[config.mk]
export PLATFORM = ihp-sg13g2
export DESIGN_NAME = byte_serializer_flat
export DESIGN_NICKNAME = d
export VERILOG_FILES = /design/src/rtl/byte_serializer_if.sv /design/src/rtl/byte_serializer.sv /design/src/flat_wrapper.sv
export SDC_FILE = /design/constraint.sdc
export NUM_CORES = 1
export LEC_CHECK = 0
export BUFFER_PORTS_ARGS = -buffer_cell sg13g2_buf_2
export CAP_MARGIN = 40
export CORE_AREA = 18 18 81 84
export CTS_CLUSTER_SIZE = 4
export DETAILED_ROUTE_END_ITERATION = 6
export DIE_AREA = 0 0 99 102
export PLACE_DENSITY = 0.55
export SLEW_MARGIN = 20
export SYNTH_ARGS = -nofsm -noshare
export SYNTH_HDL_FRONTEND = slang
export SYNTH_SLANG_ARGS = --single-unit
[constraint.sdc]
create_clock -name CLK -period 0.9 [get_ports CLK]
set_input_delay 0.09 -clock CLK [delete_from_list [all_inputs] [get_ports CLK]]
set_output_delay 0.09 -clock CLK [all_outputs]
set_load 0.02 [all_outputs]
[src/rtl/byte_serializer_if.sv]
// Byte-in / bit-out handshake bundle for byte_serializer.
// slave = serializer side, master = upstream source plus downstream sink.
interface byte_serializer_if #(
   parameter int WIDTH = 8
);
   logic [WIDTH-1:0] D;
   logic             VALID;
   logic             READY;
   logic             SDO;
   logic             SVALID;
   logic             SREADY;
   logic             LAST;
   logic             BUSY;

   modport slave (
      input  D, VALID, SREADY,
      output READY, SDO, SVALID, LAST, BUSY
   );

   modport master (
      output D, VALID, SREADY,
      input  READY, SDO, SVALID, LAST, BUSY
   );
endinterface

[src/rtl/byte_serializer.sv]
// Parallel-to-serial shifter with per-bit back-pressure and optional
// even-parity trailer; all outputs come straight from registers.
module byte_serializer #(
   parameter int WIDTH     = 8,
   parameter int MSB_FIRST = 1,
   parameter int PARITY_EN = 0
) (
   input  logic            CLK,
   input  logic            RST_N,
   byte_serializer_if.slave bus
);
   localparam int N  = WIDTH + PARITY_EN;
   localparam int CW = $clog2(N + 1);

   typedef enum logic {IDLE, SHIFT} state_t;

   state_t         state, state_n;
   logic [N-1:0]   sreg, sreg_n;
   logic [CW-1:0]  cnt, cnt_n;
   logic           ready, ready_n;
   logic           svalid, svalid_n;
   logic           last, last_n;
   logic           busy, busy_n;
   logic           sdo;
   logic           take;
   logic           load;

   // Frame is stored in send order: bit N-1 goes out first.
   function automatic logic [N-1:0] frame(input logic [WIDTH-1:0] d);
      logic [N-1:0] f;
      f = '0;
      for (int i = 0; i < WIDTH; i++) begin
         f[N-WIDTH+i] = (MSB_FIRST != 0) ? d[i] : d[WIDTH-1-i];
      end
      if (PARITY_EN != 0) f[0] = ^d;
      return f;
   endfunction

   assign take = svalid & bus.SREADY;
   assign load = ready & bus.VALID &
                 ((state == IDLE) | (take & last));

   always_comb begin
      state_n  = state;
      sreg_n   = sreg;
      cnt_n    = cnt;
      ready_n  = ready;
      svalid_n = svalid;
      last_n   = last;
      busy_n   = busy;
      if (load) begin
         state_n  = SHIFT;
         sreg_n   = frame(bus.D);
         cnt_n    = '0;
         svalid_n = 1'b1;
         busy_n   = 1'b1;
         ready_n  = (N == 1);
         last_n   = (N == 1);
      end else if (state == IDLE) begin
         ready_n = 1'b1;
      end else if (take && last) begin
         state_n  = IDLE;
         sreg_n   = '0;
         cnt_n    = '0;
         svalid_n = 1'b0;
         busy_n   = 1'b0;
         ready_n  = 1'b1;
         last_n   = 1'b0;
      end else if (take) begin
         sreg_n  = sreg << 1;
         cnt_n   = cnt + 1'b1;
         last_n  = (cnt_n == CW'(N - 1));
         ready_n = last_n;
      end
   end

   always_ff @(posedge CLK or negedge RST_N) begin
      if (!RST_N) begin
         state  <= IDLE;
         sreg   <= '0;
         cnt    <= '0;
         ready  <= 1'b0;
         svalid <= 1'b0;
         last   <= 1'b0;
         busy   <= 1'b0;
         sdo    <= 1'b0;
      end else begin
         state  <= state_n;
         sreg   <= sreg_n;
         cnt    <= cnt_n;
         ready  <= ready_n;
         svalid <= svalid_n;
         last   <= last_n;
         busy   <= busy_n;
         sdo    <= sreg_n[N-1];
      end
   end

   assign bus.READY  = ready;
   assign bus.SVALID = svalid;
   assign bus.LAST   = last;
   assign bus.BUSY   = busy;
   assign bus.SDO    = sdo;
endmodule
[src/flat_wrapper.sv]
// flat-port wrapper written by rule: the top's interface ports become plain ports
module byte_serializer_flat 
#(
   parameter int WIDTH     = 8,
   parameter int MSB_FIRST = 1,
   parameter int PARITY_EN = 0
)
  (CLK, RST_N, bus_D, bus_VALID, bus_SREADY, bus_READY, bus_SDO, bus_SVALID, bus_LAST, bus_BUSY);
  byte_serializer_if #(.WIDTH(WIDTH)) bus_i ();
  input  logic CLK;
  input  logic RST_N;
  input wire logic [$bits(bus_i.D)-1:0] bus_D;
  input wire logic [$bits(bus_i.VALID)-1:0] bus_VALID;
  input wire logic [$bits(bus_i.SREADY)-1:0] bus_SREADY;
  output wire logic [$bits(bus_i.READY)-1:0] bus_READY;
  output wire logic [$bits(bus_i.SDO)-1:0] bus_SDO;
  output wire logic [$bits(bus_i.SVALID)-1:0] bus_SVALID;
  output wire logic [$bits(bus_i.LAST)-1:0] bus_LAST;
  output wire logic [$bits(bus_i.BUSY)-1:0] bus_BUSY;
  assign bus_i.D = bus_D;
  assign bus_i.VALID = bus_VALID;
  assign bus_i.SREADY = bus_SREADY;
  assign bus_READY = bus_i.READY;
  assign bus_SDO = bus_i.SDO;
  assign bus_SVALID = bus_i.SVALID;
  assign bus_LAST = bus_i.LAST;
  assign bus_BUSY = bus_i.BUSY;
  byte_serializer #(.WIDTH(WIDTH), .MSB_FIRST(MSB_FIRST), .PARITY_EN(PARITY_EN)) u_core (.CLK(CLK), .RST_N(RST_N), .bus(bus_i));
endmodule
==> results.ini, run 1 <==
[clock_tree]
insertion_delay_ps=190
cts_hold_buf=0
clock_path_buffers=2
htreeDepth=2
clkSinkCount=16
path_clk_slew_ps=60
cts_tree=done
numCtsBuffers=5
cts-root-buf=buf_2

[floorplanning]
core_um2=4010
dieArea_um2=10100
die_h_um=102
start_util_pct=33.94
row_count=17
tap-cell-count=0
io_pins=17
die_x_um=99

[route]
firstDrtPassIters=4
ant_nets=0
num_vias=650
drt-wirelength-per-cell_um=21.80
vias_per_cell=5.603
drc=0
dr_wl_metal3_um=1150
metal4WireLength_um=40
wl_metal2_um=1338
drt_iter0_markers=47
drt-total-wl_um=2529

[sta]
slew_headroom_pct=90.56
timing.hold.ws_ps=52.53
worstMarginPinSlew_ps=236.7
hold_viol=0
slew_violations=0
drv_fanout=0
fmax_ghz=1.179
fin_crit_sh_pct=94.23
setup_viol=0
min_period_ps=848.1
skew_ps=6.587

[critical_path]
startpoint_type=flip-flop
critPathKind=flip-flop to flip-flop
reg2reg_from=u_core.state$_DFF_PN0_
rr_worst_depth=5
required_ps=970
crit_path_start=u_core.state$_DFF_PN0_
crit_path_end_kind=flip-flop
cp.arrival_ps=920
crit_fanout=7

[yosys]
synth_area_leader_cell=dfrbpq_1
yosys-top-cells-area=dfrbpq_1, nand2_1, a22oi_1
yosysMostFrequentCell=nand2_1
yosysSeqAreaShare_pct=57.61
yosys.cell_types.count=20
synth-seq-cells=16
synth_top_area_share_pct=57.61
synth_warnings=1
synth.avg_cell_area_um2=17.01
syn-num-nets=92
netlist_area_um2=1361
ys.flop_type=dfrbpq_1
postSynthCellCount=80
synth_common_cells=nand2_1, dfrbpq_1, a22oi_1

[global_routing]
use_metal2_pct=9.074
grt_antenna_before_repair=0
grt_use_metal3_pct=6.429
use_metal4_pct=0
grt_pass1_vias=681
top_usage_layer=Metal2
grt_usage_pct=3.817
grt_remaining_overflow=0
grt_max_degree=9
grt_first_pass_wirelength_um=3967

[cells_and_area]
drive_gt1_share_pct=27.59
antenna_cells=0
area_growth_pct=24.40
fin_nets=127
final_cells=116

[power]
power_switching_uw=745.4
power_frac_seq_pct=57.3
internal-power_mw=1.918
combPwrFrac_pct=30.7
leakage_nw=151.2
swShare_pct=27.99
power_density_nw_per_um2=1573
fin_total_pwr_mw=2.663
clockPowerShare_pct=12.0
ir_worst_vdd_uv=11500

[placed_design]
gp_congestion=0.4889
hpwl_um=1884
port_buffers=16
place_inst=101

[run_status]
status=finished, final reports clean

[min_path]
holdCritStartpoint=bus_D[1]
hold-path-cell-count=3
min_path_type=primary input to flip-flop

[flow_run]
cap_violations=0

per-stage QoR:
stage | worst slack [ps] | util (%) | setup TNS (ps) | instance area [um2]
3_5_place_dp | 33.94 | 38.91 | 0 | 1560
4_1_cts | 15.68 | 40.59 | 0 | 1628
3_3_place_gp | 55.82 | 38.91 | 0 | 1560
5_1_grt | -13.47 | 42.22 | -52.40 | 1693
2_1_floorplan | -4.026 | - | -8.052 | 1363
6_report | 51.91 | 42.22 | 0 | 1693
area by class of cell:
class	instances	area, um2
Timing Repair Buffer	30	283.0
Sequential cell	16	789.3
Multi-Input combinational cell	58	531.6
Clock buffer	8	67.13
Fill cell	261	2317
Inverter	4	21.77
power groups by stage:
stage / logic (mW) / clock network [mW] / registers [mW]
finish: 0.816 / 0.321 / 1.53
global route: 0.904 / 0.356 / 1.55
CTS: 0.754 / 0.327 / 1.52
detailed placement: 0.748 / 0 / 1.54
global placement: 0.742 / 0 / 1.53
floorplan: 0.477 / 0 / 1.55
sequential cells by signal, indices dropped and copies added (netlist names):
register,cells
u_core.cnt,4
u_core.sreg,8
u_core.bus.LAST,1
u_core.state,1
u_core.bus.SVALID,1
u_core.bus.READY,1
cell families after synthesis:
| group | Yosys count | share of synthesized area, % |
|---|---|---|
| buffers and inverters | 6 | 3.868 |
| DFF | 16 | 57.61 |
| AOI/OAI and AO/OA | 22 | 16.51 |
| and+or+nand+nor | 36 | 22.01 |
layout by cell type, fill, tap and decap left out, types with 2 or more instances in the layout:
| cell type | n |
|---|---|
| a21oi_1 | 5 |
| a22oi_1 | 9 |
| buf_1 | 13 |
| buf_2 | 23 |
| buf_8 | 2 |
| dfrbpq_1 | 13 |
| dfrbpq_2 | 3 |
| inv_1 | 4 |
| nand2_1 | 20 |
| nand2b_1 | 3 |
| nand3_1 | 3 |
| nor2b_1 | 3 |
| o21ai_1 | 6 |
layer usage:
layer,up-vias,part of all wire [%]
Metal2,283,53
Metal1,357,-
Metal3,10,45
Metal4,0,1.6
Metal5,-,0
final timing paths:
kind / to / slack [ps]
max in group asynchronous: u_core.sreg[5]$_DFFE_PN0P_ / 550
max reg2reg: u_core.cnt[1]$_DFFE_PN0P_ / 50
min reg2reg: u_core.cnt[2]$_DFFE_PN0P_ / 310
max: u_core.cnt[1]$_DFFE_PN0P_ / 50
min: u_core.sreg[1]$_DFFE_PN0P_ / 50
min in group asynchronous: u_core.bus.READY$_DFFE_PN0P_ / 310
critical path, stage by stage (launching register included):
cell	delay, ps
dfrbpq_2	210
nand3_1	100
buf_2	120
nor2_2	140
nand2_1	80
o21ai_1	80
repair_timing:
action                                  4_1_cts  5_1_grt
setup buffers                                 0        7
gates resized for setup                       0        5
endpoints found under the setup margin        0       12
(Power assumes the default switching activity.)
==> inputs of run 2 (changes only) <==
--- a/config.mk
+++ b/config.mk
@@ -5,13 +5,14 @@
 export SDC_FILE = /design/constraint.sdc
 export NUM_CORES = 1
 export LEC_CHECK = 0
+export ABC_AREA = 1
 export BUFFER_PORTS_ARGS = -buffer_cell sg13g2_buf_2
 export CAP_MARGIN = 40
 export CORE_AREA = 18 18 81 84
 export CTS_CLUSTER_SIZE = 4
 export DETAILED_ROUTE_END_ITERATION = 6
 export DIE_AREA = 0 0 99 102
-export PLACE_DENSITY = 0.55
+export PLACE_DENSITY = 0.58
 export SLEW_MARGIN = 20
 export SYNTH_ARGS = -nofsm -noshare
 export SYNTH_HDL_FRONTEND = slang
==> run 2 against run 1 <==
Effect of this change:
- register-to-register slack improved by 20 ps
- largest cell class unchanged
- clock power is 17% lower
- sequential power shrank 7%
==> results.ini, run 2 <==
[cells_and_area]
final_cell_mix=nand2_1, buf_2, dfrbpq_1
drive_gt1_share_pct=29.92
postLayoutCellArea_um2=1747
final_common_cell=nand2_1
fillers=266
fin_nets=141
largestRegisters=u_core.sreg x8, u_core.cnt x4
largest_reg_flops=8
top_register=u_core.sreg
area_growth_pct=19.04
final_cells=127
antenna_cells=0

[clock_tree]
htreeDepth=2
cts_tree=done
insertion_delay_ps=190
clkSinkCount=16
cts-root-buf=buf_2
path_clk_slew_ps=50
clock_path_buffers=2
numCtsBuffers=5
cts_hold_buf=0

[power]
power_density_nw_per_um2=1367
power_frac_seq_pct=59.4
swShare_pct=27.67
internal-power_mw=1.727
combPwrFrac_pct=29.4
leakage_nw=146.1
clockPowerShare_pct=11.2
ir_worst_vdd_uv=10190
power_switching_uw=661.0

[floorplanning]
tap-cell-count=0
start_util_pct=36.61
core_um2=4010
dieArea_um2=10100
die_x_um=99
row_count=17
io_pins=17
die_h_um=102

[global_routing]
grt_antenna_before_repair=0
use_metal4_pct=0
use_metal2_pct=9.356
grt_remaining_overflow=0
grt_pass1_vias=713
grt_first_pass_wirelength_um=4046
grt_usage_pct=3.869
top_usage_layer=Metal2
grt_use_metal3_pct=6.392
grt_max_degree=9

[yosys]
synth_compound_area_share_pct=5.933
yosys.cell_types.count=18
synth-xor-area-share_pct=1.978
synthMuxAreaShare_pct=0
synth_area_leader_cell=dfrbpq_1
syn-num-nets=108
yosys-top-cells-area=dfrbpq_1, nand2_1, nand3_1
postSynthCellCount=96
synth_common_cells=nand2_1, dfrbpq_1, inv_1, nand3_1
yosysSeqAreaShare_pct=53.40
synth.avg_cell_area_um2=15.29
synth_top_area_share_pct=53.40
synth-seq-cells=16
synth_comb_area_leader=simple AND/OR/NAND/NOR gates
ys.flop_type=dfrbpq_1
synth_warnings=1
yosys.area_share.simple_pct=32.26
netlist_area_um2=1468
yosysMostFrequentCell=nand2_1

[placed_design]
place_inst=116
placed_cell_area_um2=1637
port_buffers=16
gp_congestion=0.4796
hpwl_um=1843

[critical_path]
critPathKind=flip-flop to flip-flop
cp.arrival_ps=900
rr_endpoint=u_core.sreg[5]$_DFFE_PN0P_
required_ps=970
crit_path_end_kind=flip-flop
reg2reg_from=u_core.bus.SVALID$_DFFE_PN0P_
startpoint_type=flip-flop
crit_fanout=7
rr_worst_depth=6
reg2reg_slack_ps=70

[sta]
slew_headroom_pct=91.89
hold_viol=0
drv_fanout=0
timing.hold.ws_ps=73.23
fin_crit_sh_pct=92.02
worstMarginPinSlew_ps=203.3
fmax_ghz=1.207
slew_violations=0
setup_viol=0
skew_ps=4.545
min_period_ps=828.2
rsz0062_at_grt=yes

[route]
drt-total-wl_um=2488
dr_wl_metal3_um=1145
firstDrtPassIters=5
num_vias=684
metal4WireLength_um=47
vias_per_cell=5.386
drt-wirelength-per-cell_um=19.59
ant_nets=0
drt_iter0_markers=35
drc=0
wl_metal2_um=1296

[min_path]
min_path_type=primary input to async pin

[run_status]
status=finished, final reports clean

[flow_run]
cap_violations=0

-- run 2: cell types whose count changed after synthesis, sizes merged, moves of 2 or more --
cell | before | now
a22oi | 9 | 0
and2 | 2 | 0
inv | 4 | 12
nand3 | 3 | 10
nand2b | 3 | 0
nand2 | 20 | 32
xnor2 | 0 | 2
a21oi | 6 | 2
nor2 | 2 | 7
-- run 2: metrics by stage --
stage | worst slack (ps) | utilization, % | TNS (ps) | total power, mW
final | 71.81 | 43.57 | 0 | 2.389
after global routing | -39.23 | 43.57 | -158.8 | 2.540
after CTS | 1.428 | 41.95 | 0 | 2.350
after detailed placement | 34.94 | 40.81 | 0 | 2.080
after global placement | 56.94 | 40.81 | 0 | 2.075
after floorplan | 63.81 | - | 0 | 1.885
-- run 2: how the worst max path moves through the flow --
| stage | slack [ps] | start | end |
|---|---|---|---|
| 2_1_floorplan | 60 | u_core.bus.SVALID$_DFFE_PN0P_ | u_core.sreg[5]$_DFFE_PN0P_ |
| 3_3_place_gp | 60 | u_core.bus.SVALID$_DFFE_PN0P_ | u_core.sreg[5]$_DFFE_PN0P_ |
| 3_5_place_dp | 30 | u_core.bus.SVALID$_DFFE_PN0P_ | u_core.sreg[5]$_DFFE_PN0P_ |
| 4_1_cts | 1 | u_core.bus.SVALID$_DFFE_PN0P_ | u_core.sreg[5]$_DFFE_PN0P_ |
| 5_1_grt | -40 | u_core.bus.SVALID$_DFFE_PN0P_ | u_core.sreg[5]$_DFFE_PN0P_ |
| 6_report | 70 | u_core.bus.SVALID$_DFFE_PN0P_ | u_core.sreg[5]$_DFFE_PN0P_ |
-- run 2: cell families after synthesis --
kind of cell | count (synthesis)
flip-flops | 16
AO/OA/AOI/OAI | 9
AND/OR/NAND/NOR | 55
XOR/XNOR | 2
buffers and inverters | 14
-- run 2: metal layers --
metal	vias to the layer above	part of all wire (%)
Metal1	376	-
Metal2	298	52
Metal3	10	46
Metal4	0	1.9
Metal5	-	0
-- run 2: what timing repair did --
item                                    4_1_cts  5_1_grt
endpoints found under the setup margin        0       14
setup buffers                                 0        6
gates resized for setup                       0        2
hold endpoints to repair                      0        0
-- run 2: critical path, cell delays in order, from the launching register on --
cell      delay (ps)
dfrbpq_2         220
nand3_1          140
nand2_2           80
nand2_2          100
inv_4             60
nand2_2           50
a21oi_2           60
-- run 2: final cells by class --
cell class / instances / area (um2) / area share, %
Inverter: 12 / 72.58 / 4.154
Sequential cell: 16 / 785.6 / 44.96
Multi-Input combinational cell: 66 / 593.3 / 33.96
Clock buffer: 5 / 45.36 / 2.596
Timing Repair Buffer: 28 / 250.4 / 14.33
-- run 2: power groups by stage --
stage / combinational [mW] / clock (mW) / sequential (mW)
global placement: 0.650 / 0 / 1.43
detailed placement: 0.650 / 0 / 1.43
floorplan: 0.440 / 0 / 1.44
finish: 0.703 / 0.267 / 1.42
CTS: 0.655 / 0.279 / 1.42
global route: 0.791 / 0.309 / 1.44
